==> config.mk <==
export PLATFORM = asap7
export DESIGN_NAME = instruction_cache_controller
export DESIGN_NICKNAME = d
export VERILOG_FILES = /design/src/rtl/instruction_cache_controller.sv
export SDC_FILE = /design/constraint.sdc
export NUM_CORES = 1
export LEC_CHECK = 0
export BUFFER_PORTS_ARGS = -buffer_cell BUFx2_ASAP7_75t_R
export CAP_MARGIN = 20
export CORE_MARGIN = 1
export CORE_UTILIZATION = 67
export CORNER = BC
export CTS_BUF_LIST = BUFx8_ASAP7_75t_R
export DETAILED_ROUTE_END_ITERATION = 6
export PLACE_DENSITY = 0.95
export SKIP_CTS_REPAIR_TIMING = 1
export SYNTH_ARGS = -nofsm -noshare
export SYNTH_HDL_FRONTEND = slang
export SYNTH_SLANG_ARGS = --single-unit
==> constraint.sdc <==
# times in ps, capacitances in fF
create_clock -name clock -period 380 [get_ports clock]
set_clock_uncertainty 15 [all_clocks]
set_input_delay 38 -clock clock [delete_from_list [all_inputs] [get_ports clock]]
set_output_delay 38 -clock clock [all_outputs]
set_load 1 [all_outputs]
==> src/rtl/instruction_cache_controller.sv <==
// Direct-mapped instruction cache plus block refill FSM with hit/miss statistics.
// Ports: clock/reset; CPU side cpu_read, cpu_pc, cache_flush -> cpu_inst, cpu_busywait;
//        memory side mem_read, mem_address <- mem_readinst, mem_busywait; hit_count, miss_count.
module instruction_cache_controller #(
  parameter int LINES = 4,
  parameter int CNT_W = 16
) (
  input  logic             clock,
  input  logic             reset,
  input  logic             cpu_read,
  input  logic [31:0]      cpu_pc,
  input  logic             cache_flush,
  output logic [31:0]      cpu_inst,
  output logic             cpu_busywait,
  output logic             mem_read,
  output logic [5:0]       mem_address,
  input  logic [127:0]     mem_readinst,
  input  logic             mem_busywait,
  output logic [CNT_W-1:0] hit_count,
  output logic [CNT_W-1:0] miss_count
);

  localparam int INDEX_W = $clog2(LINES);
  localparam int TAG_W   = 4 - INDEX_W;
  // With 16 lines the tag is empty; keep one constant-zero bit so the arrays stay legal.
  localparam int TAG_SW  = (TAG_W > 0) ? TAG_W : 1;

  typedef enum logic [1:0] {IDLE, MEM_REQ, MEM_WAIT, UPDATE} state_t;

  state_t state_q, state_d;

  logic [127:0]       data_q [LINES];
  logic [TAG_SW-1:0]  tag_q  [LINES];
  logic [LINES-1:0]   valid_q, valid_d;

  logic [3:0]         miss_blk_q;   // {tag,index} of the block being refilled
  logic [CNT_W-1:0]   hit_q, hit_d, miss_q, miss_d;

  // Only pc[7:2] addresses the cache; everything else aliases.
  logic [3:0]         pc_blk;
  logic [1:0]         pc_word;
  logic [INDEX_W-1:0] pc_idx, fill_idx;
  logic [TAG_SW-1:0]  pc_tag, fill_tag;
  logic [127:0]       line_data;
  logic               hit;
  logic               unused_pc;

  assign pc_blk    = cpu_pc[7:4];
  assign pc_word   = cpu_pc[3:2];
  assign pc_idx    = pc_blk[INDEX_W-1:0];
  assign pc_tag    = TAG_SW'(pc_blk >> INDEX_W);
  assign fill_idx  = miss_blk_q[INDEX_W-1:0];
  assign fill_tag  = TAG_SW'(miss_blk_q >> INDEX_W);
  assign unused_pc = ^{cpu_pc[31:8], cpu_pc[1:0]};

  assign line_data = data_q[pc_idx];
  assign hit       = cpu_read & valid_q[pc_idx] & (tag_q[pc_idx] == pc_tag);
  assign cpu_inst  = line_data[{pc_word, 5'b0} +: 32];

  assign mem_address = {miss_blk_q, 2'b00};
  assign hit_count   = hit_q;
  assign miss_count  = miss_q;

  // Next state and handshake outputs
  always_comb begin
    state_d      = state_q;
    mem_read     = 1'b0;
    cpu_busywait = 1'b1;
    case (state_q)
      IDLE: begin
        cpu_busywait = cpu_read & ~hit;
        if (cpu_read && !hit) state_d = MEM_REQ;
      end
      MEM_REQ: begin
        mem_read = 1'b1;
        if (mem_busywait) state_d = MEM_WAIT;
      end
      MEM_WAIT: begin
        if (!mem_busywait) state_d = UPDATE;
      end
      UPDATE: begin
        state_d = IDLE;
      end
      default: state_d = IDLE;
    endcase
  end

  // Valid bits: a flush clears everything, but a refill finishing in the same
  // cycle still installs its line.
  always_comb begin
    valid_d = valid_q;
    if (cache_flush) valid_d = '0;
    if (state_q == UPDATE) valid_d[fill_idx] = 1'b1;
  end

  // Saturating statistics; only IDLE cycles with an active fetch are counted.
  always_comb begin
    hit_d  = hit_q;
    miss_d = miss_q;
    if (state_q == IDLE && hit && !(&hit_q)) hit_d = hit_q + 1'b1;
    if (state_q == IDLE && cpu_read && !hit && !(&miss_q)) miss_d = miss_q + 1'b1;
  end

  always_ff @(posedge clock or posedge reset) begin
    if (reset) begin
      state_q    <= IDLE;
      valid_q    <= '0;
      miss_blk_q <= '0;
      hit_q      <= '0;
      miss_q     <= '0;
    end else begin
      state_q <= state_d;
      valid_q <= valid_d;
      hit_q   <= hit_d;
      miss_q  <= miss_d;
      if (state_q == IDLE && cpu_read && !hit) miss_blk_q <= pc_blk;
    end
  end

  // Line payload and tags carry no reset; the valid bit guards them.
  always_ff @(posedge clock) begin
    if (state_q == UPDATE) begin
      data_q[fill_idx] <= mem_readinst;
      tag_q[fill_idx]  <= fill_tag;
    end
  end

endmodule

* Word-level counts from Yosys, hierarchy flattened
Memory sizes are Yosys's and may differ from the RTL's. Cells that the tools add are included.
Operators by class: order comparisons 3, shift operators 1, mux-type cells 14, add/subtract/negate cells 2, bitwise operators 5, reduce and logical (&&, ||, !) cells 14, eq/ne operators 7
Operator list (count):
- $shiftx A128 B8 Y32 | 1
- $add A16 B1 Y16 const B | 2
- $reduce_and A16 Y1 | 2
- $mux W4 | 2
- $pmux W2 S4 | 1
- $logic_and A1 B1 Y1 | 7
- $lt A2 B3 Y1 const B | 2
- $mux W1 | 6
- $mux W2 | 3
- $ne A2 B2 Y1 const B | 3
- $eq A2 B2 Y1 const B | 2
- $or A4 B4 Y4 | 1
- $and A1 B1 Y1 | 3
- $logic_not A1 Y1 | 3
- $reduce_and A3 Y1 | 1
- $bmux W1 S2 | 1
- $demux W1 S2 | 1
- $eq A2 B1 Y1 const B | 1
- $eq A2 B2 Y1 | 1
- $ge A2 B1 Y1 const B | 1
- $logic_not A2 Y1 | 1
- $not A1 Y1 | 1
Word-level totals: word-level logic and storage cells 53, output and inout port bits 72, memory bits (writable) 520, register bits 42, memories kept 2
Memories:
- data_q | depth 4, width 128, read ports 1, clocked after Yosys merged registers in 0, wr ports 1, line 32 | logic [127:0] data_q [LINES];
- tag_q | depth 4, width 2, read ports 1, clocked after Yosys merged registers in 0, wr ports 1, line 33 | logic [TAG_SW-1:0] tag_q [LINES];

* Longest topological paths before layout
Gate-level depths: netlist (run 1).
word-level depth 8, mapped depth 10

* Worst setup path after synthesis (run 1)
No wires, ideal clock.
path type register to register, start reg hit_q[2] (netlist: hit_count[2]), end reg hit_q[0] (netlist: hit_count[0]), arrival time 228.5 ps, path slack 121.8 ps, cell stages (with the launch flop) 9, library setup time 14.7 ps, path through DFFASRHQNx1 > OR4x1 > OR3x1 > OR4x1 > OR2x2 > OA211x2 > BUFx6f > NAND2x1 > XNOR2x2
On the way: cells in the longest elaborated chain, start to end 3
Ends and longest elaborated chain:
- start: declaration | line 37 | logic [CNT_W-1:0] hit_q, hit_d, miss_q, miss_d;
- start signal: assignment | line 114 | hit_q <= hit_d;
- $reduce_and A16 Y1 | line 100 | if (state_q == IDLE && hit && !(&hit_q)) hit_d = hit_q + 1'b1;
- $logic_not A1 Y1 | line 100
- $logic_and A1 B1 Y1 | line 100
Every way passes these cells. A chain may end at the register's enable or synchronous reset.

* Final worst setup path (run 1)
start in cpu_pc[5], end out cpu_inst[7]
On the way: cells in the longest elaborated chain, start to end 2
Ends and longest elaborated chain:
- start: declaration | line 11 | input logic [31:0] cpu_pc,
- $mem_v2 Z4 W128
- $shiftx A128 B8 Y32 | line 58 | assign cpu_inst = line_data[{pc_word, 5'b0} +: 32];
- end: declaration | line 13 | output logic [31:0] cpu_inst,
Every way passes these cells.

==> metrics.txt, run 1 <==
unrepaired setup endpoints after global routing false; Syn Area/Cell 0.1249 um^2; dpl hpwl around 5.7 mm; Max Fclk 2813 MHz; fin crit period 355.4 ps; via count between 30,000 and 40,000; largest net degree at the start of global routing 76; Worst Path Required 327 ps; Unique masters post-synth 30; GP Congestion 0.5883; nets 3,849; Initial Util 0.6787; Longest Clk Path Bufs 3; 1st-iter DRT viols 746; status finished clean; Layout Cells excl Fill 3,899; adder-cell share of the synthesized area 0; die width 25.72 um; simple-gate share of the synthesized area 0.2160; LEAKAGE 275.9 nW; DRC 0; vias in the first global route 25,200; Max FO, Critical Path 56; number of detailed-route iterations in the first pass 6; pin slew with the least headroom to its limit 143.5 ps; Syn-to-layout area delta 17.15%; share of post-route cells with drive strength above 1 0.3855; ANT nets after route 0; Std-Cell Rows 87; Inst Count DP between 3,000 and 4,000; pwr/cell area 23,210 nW/um^2; clk sink count 562; Die Y 25.72 um; CP max stage delay 55 ps; Skew-Pair Late Insertion Delay 69 ps; first-pass GRT wire length 13.14 mm; synthesized instance count 3,019; slowest library cell on the worst path OA211x2; Power, Total slightly above 10 mW; Setup TNS Final 0 ps; Tightest Hold Check Type input pin to flop; critical path arrival 302 ps; CTS tree built; Detailed Route WL approximately 9.8 mm; Slew Viols, Final 0; # setup viols final 0; largest family of logic cells by synthesized area compound AO/OA/AOI/OAI gates; TritonCTS Buffers 60; Seq/Total Area, Yosys 0.4444; Rel. slew slack 0.5517; Critical Path Sink Type output pin; full die area approximately 660 um^2; I/O Buffers between 200 and 250; Ys Warns 1; Ant. Diodes 0; Yosys reg bits 562; MaxCap Viol Count 0; # IOs 237; clock root buffer BUFx8; final worst path period share 0.9354; VDD IR-drop max 6.462 mV; Core ar. 555.6 um^2; fillers 2,059; compound-cell area share of the yosys netlist 0.2446; Cell Area, Synth 377.1 um^2; Final Hold Vio Count 0; crit path cell chain BUFx2, BUFx8, BUFx6f, OA211x2, OR3x1, OA211x2, AO21x1, BUFx2; clock-pin slew on the worst setup and hold paths about 12 ps; Global Route Usage Sum 0.1527; Routed WL per cell approximately 2.5 um; gr ovfl total 0; Crit Path Class input pin to output pin; via density per instance just under 8; CP Launch Type input pin; H-tree depth 2; post-synthesis xor/xnor area fraction 0.01346
final timing paths:
kind	startpoint	end	slack [ps]	cells past startpoint
setup / recovery	cpu_pc[5]	cpu_inst[7]	25	8
hold / removal	mem_busywait	state_q[0]	4	7
setup reg to reg	state_q[1]	data_q[3][71]	83	6
hold reg to reg	valid_q[0]	valid_q[0]	24	1
max in group asynchronous	reset	state_q[0]	304	7
min in group asynchronous	reset	miss_count[12]	6	6
cells in the final DEF (no fill, tap or decap), types with 10 or more instances in the layout:
cell type    instances
AO21x1             676
OA21x2              47
XNOR2x2             10
INVx1              328
OR3x1               71
DFFASRHQNx1         42
OA211x2            228
BUFx2              741
OR4x1               20
BUFx8               75
TIEHIx1             42
XNOR2x1             17
BUFx6f              22
DFFHQNx1           520
BUFx3               27
OAI21x1             12
NAND2x1            206
AND2x2             263
NOR2x1             328
sequential cells by signal (all words and copies together), names as in the netlist:
| register | count |
|---|---|
| miss_blk_q | 4 |
| valid_q | 4 |
| state_q | 2 |
| data_q | 512 |
| miss_count | 16 |
| tag_q | 8 |
| hit_count | 16 |
layout make-up:
cell class / count / area (um^2) / area share
inverter: 305 / 13.36 / 0.03024
sequential: 562 / 167.6 / 0.3793
timing repair buffer: 794 / 60.35 / 0.1366
clock buffer: 74 / 12.95 / 0.02931
tie: 44 / 1.925 / 0.004357
tap: 174 / 5.074 / 0.01149
clock inverter: 29 / 1.385 / 0.003136
multi-input combinational: 1917 / 179.1 / 0.4055
power breakdown:
group	switching [mW]	internal, mW
registers	0.674	4.13
logic	1.66	2.10
clock network	0.797	0.894
cells in the mapped netlist:
| cell type | number | area share |
|---|---|---|
| AO21x1 | 676 | 0.16 |
| DFFHQNx1 | 520 | 0.40 |
| NOR2x1 | 328 | 0.076 |
| INVx1 | 305 | 0.035 |
| AND2x2 | 263 | 0.061 |
| OA211x2 | 228 | 0.071 |
| BUFx2 | 227 | 0.044 |
| NAND2x1 | 206 | 0.048 |
| OR3x1 | 71 | 0.016 |
| OA21x2 | 47 | 0.013 |
| DFFASRHQNx1 | 42 | 0.042 |
| OR4x1 | 22 | 0.0060 |
| XNOR2x1 | 17 | 0.0079 |
| OAI21x1 | 12 | 0.0037 |
| XNOR2x2 | 10 | 0.0043 |
| AND3x1 | 9 | 0.0021 |
| AND4x1 | 7 | 0.0019 |
| AND5x1 | 5 | 0.0015 |
| OR2x2 | 5 | 0.0012 |
| OR5x1 | 5 | 0.0015 |
| BUFx6f | 4 | 0.0015 |
| XOR2x2 | 2 | 0.00085 |
| AO221x1 | 1 | 0.00039 |
| BUFx3 | 1 | 0.00023 |
| BUFx4f | 1 | 0.00031 |
| NOR3x1 | 1 | 0.00043 |
| OA22x2 | 1 | 0.00039 |
| TIEHIx1 | 1 | 0.00012 |
| TIELOx1 | 1 | 0.00012 |
| XOR2x1 | 1 | 0.00046 |
cell families after synthesis:
kind of cell / count (synthesis)
AO/OA/AOI/OAI: 965
XOR/XNOR: 30
buffers and inverters: 538
flip-flops: 562
other: 2
AND/OR/NAND/NOR: 922
critical path, delay by kind of cell:
family / cells / cell delay (ps)
buffers and inverters: 4 / 87
AO/OA/AOI/OAI: 3 / 100
AND/OR/NAND/NOR: 1 / 23
routing by layer:
layer | vias up | track usage | share of wire | routed length [um]
M4 | 401 | 0.06097 | 0.16 | 1551
M6 | 8 | 0 | 0.0018 | 18
M2 | 15800 | 0.3192 | 0.28 | 2740
M1 | 11180 | - | - | -
M5 | 20 | 0.04769 | 0.043 | 417
M3 | 3005 | 0.3180 | 0.52 | 5068
M7 | - | 0 | 0.0014 | 14
per-stage QoR:
stage                       util  instance area [um^2]  setup WS [ps]  hold slack [ps]
after floorplan                -                 378.9          121.8            18.66
after global placement    0.6982                 387.9          58.69            23.13
after detailed placement  0.6991                 388.4          61.04            23.32
after CTS                 0.7248                 402.7          26.44           -39.17
after global routing      0.7950                 441.7          18.20           0.7697
final                     0.7950                 441.7          24.56            3.564
Note: power is estimated with default switching activity, not from simulation.
==> run 2: changes to the inputs <==
--- a/constraint.sdc
+++ b/constraint.sdc
@@ -3,4 +3,4 @@
 set_clock_uncertainty 15 [all_clocks]
 set_input_delay 38 -clock clock [delete_from_list [all_inputs] [get_ports clock]]
 set_output_delay 38 -clock clock [all_outputs]
-set_load 1 [all_outputs]
+set_load 10 [all_outputs]
==> run 2 against run 1 <==
Against the previous run: final cell count about the same; register-to-register slack improved by 4 ps; worst setup slack got worse by 7.3 ps; critical endpoint is now cpu_inst[21]; routed wire length increased by 1.4%; count of clock-buffer cells in the layout increased by 1; core utilization increased by 0.17 points; via count increased by 1.9%; sequential power about the same.
==> metrics.txt, run 2 (synthesized netlist as in run 1, its figures left out) <==
status finished clean; M2 wire length 2.739 mm (about the same); crit path cell chain BUFx2, BUFx8, INVx1, BUFx6f, OA211x2, OR3x1, OA211x2, AO21x1, BUFx2; clk sink count 562 (unchanged); # setup viols final 0 (unchanged); TritonCTS Buffers 60 (unchanged); Skew-Pair Late Insertion Delay 71 ps (+2 ps); Power, Total 10.56 mW (+3.0%); Die Y 25.72 um (unchanged); Ant. Diodes 0 (unchanged); I/O Buffers 208 (unchanged); Syn-to-layout area delta 17.40%; LEAKAGE 277.3 nW (+0.50%); 1st-iter DRT viols 857 (+15%); gr ovfl total 0 (unchanged); H-tree depth 2 (unchanged); Crit Reg-Reg Endpoint data_q[3][1]; unrepaired setup endpoints after global routing false; Slew Viols, Final 0 (unchanged); Storage cell area 167.6 um^2 (unchanged); dpl ws 45.09 ps (-15.95 ps); Clock Power Share 0.162 (-0.003); Hold WS 3.399 ps (-0.1648 ps); Layout Cells excl Fill 3,902 (+0.077%); Worst R2R Start state_q[1]; fillers 2,020 (-1.9%); fin util 0.7967 (+0.001680); M3 wire len 5.074 mm (+0.12%); nets 3,852 (+0.078%); critical path arrival 310 ps (+7 ps); CTS tree built; Setup TNS Final 0 ps (unchanged); r2r setup slk 87 ps (+4 ps); ANT nets after route 0 (unchanged); Crit Path Class input pin to output pin; pwr/cell area 23,860 nW/um^2 (+2.8%); MaxCap Viol Count 0 (unchanged); area of the multi-input gates 179.1 um^2 (unchanged); # IOs 237 (unchanged); slowest library cell on the worst path INVx1; most common cell after layout, fill and taps aside BUFx2; pin slew with the least headroom to its limit 154.5 ps (+11.02 ps); Initial Util 0.6787 (unchanged); internal power 7.154 mW (+0.40%); first-pass GRT wire length 13.16 mm (+0.11%); CP Launch Type input pin; dpl hpwl 5.709 mm (+0.15%); max reg flops 512 (unchanged); Comb power frac 0.382 (+0.016); Rel. slew slack 0.5173 (-0.03444); DRC 0 (unchanged); Seq pwr share 0.455 (-0.014); post-layout instance area 442.6 um^2 (+0.21%); fin crit period 362.7 ps (+7.270 ps); Max FO, Critical Path 42 (-25%); Worst Path Required 327 ps (about the same); DR WL M4 1.614 mm (+4.1%); Psw 3.406 mW (+9.0%); Inst Count DP 3,262 (+0.031%); FF-to-FF path depth 6 (unchanged); CP max stage delay 48 ps (-7 ps); number of detailed-route iterations in the first pass 4 (-2); Net Sw Frac 0.3226 (+0.01766); final worst path period share 0.9545 (+0.01913); full die area 661.6 um^2 (unchanged); clock root buffer BUFx8; Tightest Hold Check Type input pin to flop; vias in the first global route 25,310 (+0.43%); Core ar. 555.6 um^2 (unchanged); largest register by flop count data_q; Post-DP Area 388.9 um^2 (+0.14%); via density per instance 7.941 (+1.8%); clock-pin slew on the worst setup and hold paths 12 ps (about the same); via count 30,990 (+1.9%); Routed WL per cell 2.549 um (+1.3%); Critical Path Sink Type output pin; die width 25.72 um (unchanged); Max Fclk 2757 MHz (-2.0%); Final WS setup 17.29 ps (-7.270 ps); share of post-route cells with drive strength above 1 0.3876 (+0.002104); Longest Clk Path Bufs 3 (unchanged); most frequent cells in the layout BUFx2, AO21x1, DFFHQNx1; VDD IR-drop max 7.160 mV (+11%); Final Hold Vio Count 0 (unchanged); Detailed Route WL 9.946 mm (+1.4%); GP Congestion 0.5922 (+0.66%); Global Route Usage Sum 0.1525 (about the same); CP startpoint cpu_pc[5]; Setup crit end cpu_inst[21]; Std-Cell Rows 87 (unchanged); largest net degree at the start of global routing 85 (+12%)
## run 2: cell count changes in the layout (fill, tap and decap cells not counted), sizes merged
cell,delta
BUF,+4
INV,-1
## run 2: power by group through the flow
stage | combinational, mW | clock [mW] | sequential [mW]
6_report | 4.04 | 1.71 | 4.81
5_1_grt | 4.16 | 1.77 | 4.85
4_1_cts | 3.52 | 1.69 | 4.78
3_5_place_dp | 3.49 | 0 | 4.85
3_3_place_gp | 3.42 | 0 | 4.82
2_1_floorplan | 3.11 | 0 | 4.77
## run 2: how the worst min path moves through the flow
stage | startpoint | end | slack, ps | cells past startpoint
after floorplan | cache_flush | valid_q[0] | 19 | 1
after global placement | valid_q[1] | valid_q[1] | 23 | 1
after detailed placement | valid_q[0] | valid_q[0] | 24 | 1
after CTS | mem_busywait | state_q[0] | -39 | 4
after global routing | cpu_read | state_q[0] | 2 | 5
final | cpu_read | state_q[0] | 3 | 5
## run 2: per-layer routing
layer  share of wire  global-route usage
M5             0.050             0.04485
M3              0.51              0.3169
M7                 0                   0
M2              0.28              0.3253
M6            0.0023                   0
M4              0.16             0.05790
## run 2: worst max-delay path: cells and delay by family
family,cells,cell delay [ps]
buf+inv,5,142
compound gates,3,84
simple gates,1,24
## run 2: cell type report
class                           instances  area share
Clock buffer                           75     0.02964
Tap cell                              174     0.01146
Sequential cell                       562      0.3785
Multi-Input combinational cell       1917      0.4047
Tie cell                               44    0.004348
Clock inverter                         28    0.003261
Inverter                              305     0.03017
Timing Repair Buffer                  797      0.1379
==> run 3: changes to the inputs <==
--- a/config.mk
+++ b/config.mk
@@ -12,7 +12,8 @@
 export CORNER = BC
 export CTS_BUF_LIST = BUFx8_ASAP7_75t_R
 export DETAILED_ROUTE_END_ITERATION = 6
-export PLACE_DENSITY = 0.95
+export PLACE_DENSITY_LB_ADDON = 0.25
+export REMOVE_ABC_BUFFERS = 1
 export SKIP_CTS_REPAIR_TIMING = 1
 export SYNTH_ARGS = -nofsm -noshare
 export SYNTH_HDL_FRONTEND = slang
==> constraint.sdc (replaced) <==
# times in ps, capacitances in fF
create_clock -name clock -period 445 [get_ports clock]
set_clock_uncertainty 15 [all_clocks]
set_input_delay 44.5 -clock clock [delete_from_list [all_inputs] [get_ports clock]]
set_output_delay 44.5 -clock clock [all_outputs]
set_load 10 [all_outputs]
==> run 3 against run 2 <==
Against the previous run: the run now ends with slew limit unresolved; power down 17%; global-route usage decreased by 1.2 points; critical path depth down 3; register-to-register slack got worse by 42 ps; count of clock-buffer cells in the layout increased by 11; die area unchanged.
==> metrics.txt, run 3 (synthesized netlist as in run 1, its figures left out) <==
status finished with violations; failing checks slew limit; H-tree depth 3 (+1); max reg flops 512 (unchanged); clk sink count 562 (unchanged); slowest library cell on the worst path BUFx6f; M3 wire len 4.263 mm (-16%); final worst path period share 0.8994; nets 3,715 (-3.6%); Skew-Pair Late Insertion Delay 69 ps (-3 ps); Worst R2R Start state_q[1]; Storage cell area 167.6 um^2 (unchanged); Crit Path Class flop to flop; pwr/cell area 20,250 nW/um^2 (-15%); worst hold path cell count 4 (-1); GR M4 Demand/Resource 0.03162 (-0.02629); clock root buffer BUFx8; gr ovfl total 0 (unchanged); ANT nets after route 0 (unchanged); DRC 0 (unchanged); fin crit period ~400 ps; Final WS setup 44.77 ps (+27.48 ps); critical path's top delay family simple AND/OR/NAND/NOR gates; critical path arrival 444 ps (+135 ps); Core ar. 555.6 um^2 (unchanged); LEAKAGE 270.7 nW (-2.4%); CP Buf/Inv Count 2 (-3); dpl hpwl 4.801 mm (-16%); fin util 0.7796 (-0.01711); MaxCap Viol Count 0 (unchanged); Routed WL per cell 2.226 um (-13%); Std-Cell Rows 87 (unchanged); TritonCTS Buffers 66 (+10%); Detailed Route WL 8.393 mm (-16%); Max FO, Critical Path 80 (+90%); Seq pwr share 0.465 (+0.010); routing usage on M3 0.2797 (-0.03723); Comb power frac 0.357 (-0.025); Initial Util 0.6787 (unchanged); via density per instance 7.599 (-4.3%); Clock Power Share 0.178 (+0.016); 1st-iter DRT viols 621 (-28%); full die area 661.6 um^2 (unchanged); unrepaired setup endpoints after global routing false; internal power 6.062 mW (-15%); Longest Clk Path Bufs 3 (unchanged); Final Hold Vio Count 0 (unchanged); Die Y 25.72 um (unchanged); Crit. path cell count 6 (-3); Ant. Diodes 0 (unchanged); r2r setup slk 45 ps (-42 ps); CTS tree built; largest register by flop count data_q; Global Route Usage Sum 0.1402 (-0.01233); Tightest Hold Check Type input pin to flop; CP max stage delay 65 ps (+18 ps); via count 28,660 (-7.5%); die width 25.72 um (unchanged); dpl ws 95.47 ps (+50.38 ps); worst hold start mem_readinst[114]; Crit Reg-Reg Endpoint data_q[2][115]; GP Congestion 0.5789 (-2.2%); Net Sw Frac 0.3088 (-0.01373); Critical Path Sink Type flop; Worst Path Required 489 ps (+162 ps); number of detailed-route iterations in the first pass 4 (unchanged); fillers 2,537 (+26%); most frequent cells in the layout AO21x1, BUFx2, DFFHQNx1; Max Fclk 2499 MHz; Slew Viols, Final 53 (+53); crit path cell chain NOR2x1, AND3x4, BUFx6f, NOR2x1, AO21x1, BUFx2; CP Launch Type flop; global routing's busiest layer M2; # setup viols final 0 (unchanged); largest net degree at the start of global routing 91 (+7.1%); share of post-route cells with drive strength above 1 0.3625 (-0.02508); FF-to-FF path depth 6 (unchanged); Rel. slew slack -0.3050 (-0.8223); first-pass GRT wire length 12.26 mm (-6.8%); # IOs 237 (unchanged); pin slew with the least headroom to its limit 417.6 ps (+263.1 ps); M2 wire length 2.768 mm (+1.1%); Hold Crit Endpoint data_q[0][114]; M2 GRT Util 0.3296 (+0.004297); area of the multi-input gates 179.1 um^2 (unchanged); VDD IR-drop max 5.378 mV (-25%); vias in the first global route 24,550 (-3.0%); Psw 2.709 mW (-20%); DR WL M4 1.100 mm (-32%); Syn-to-layout area delta 14.88%; Most common cell on crit path NOR2x1; clock-pin slew on the worst setup and hold paths 12 ps (about the same); I/O Buffers 208 (unchanged); most common cell after layout, fill and taps aside AO21x1
-- run 3: stage by stage --
| stage | cells | instance area (um^2) | TNS, ps | hold slack [ps] | total power [mW] |
|---|---|---|---|---|---|
| after CTS | 3371 | 404.0 | 0 | -29.77 | 8.596 |
| after floorplan | 2828 | 361.6 | -90886 | 21.99 | 6.810 |
| after global placement | 3255 | 387.4 | 0 | 23.22 | 7.003 |
| final | 3771 | 433.1 | 0 | 2.252 | 8.771 |
| after detailed placement | 3256 | 387.7 | 0 | 23.43 | 7.075 |
| after global routing | 3771 | 433.1 | 0 | -0.2513 | 8.994 |
-- run 3: final cells by class --
| type | instances | share of cell area |
|---|---|---|
| clock buffers | 86 | 0.03474 |
| clock inverters | 29 | 0.002929 |
| inverters | 305 | 0.03087 |
| multi-input cells | 1917 | 0.4136 |
| flip-flops and latches | 562 | 0.3868 |
| well taps | 174 | 0.01171 |
| tie cells | 44 | 0.004443 |
| repair buffers | 654 | 0.1149 |
-- run 3: power groups by stage --
stage | logic (mW) | clock network (mW) | registers, mW
after floorplan | 2.73 | 0 | 4.08
final | 3.13 | 1.56 | 4.08
after global routing | 3.26 | 1.62 | 4.12
after detailed placement | 2.94 | 0 | 4.13
after global placement | 2.89 | 0 | 4.12
after CTS | 2.96 | 1.56 | 4.07
-- run 3: worst max path at each step --
stage | from | to
floorplan | miss_blk_q[0] | data_q[1][0]
global placement | cpu_pc[5] | cpu_inst[7]
detailed placement | cpu_pc[5] | cpu_inst[4]
CTS | state_q[1] | cpu_busywait
global route | cpu_pc[5] | cpu_inst[4]
finish | state_q[1] | data_q[2][115]
-- run 3: per-layer routing --
metal | share of wire | up-vias
M2 | 0.33 | 15280
M6 | 0.00012 | 0
M7 | 0 | -
M4 | 0.13 | 274
M3 | 0.51 | 2184
M5 | 0.031 | 4
M1 | - | 10920
-- run 3: tightest hold or removal path, cell delays in order --
cell and delay (ps):
BUFx2 11, BUFx2 13, AND2x2 14, AO21x1 12
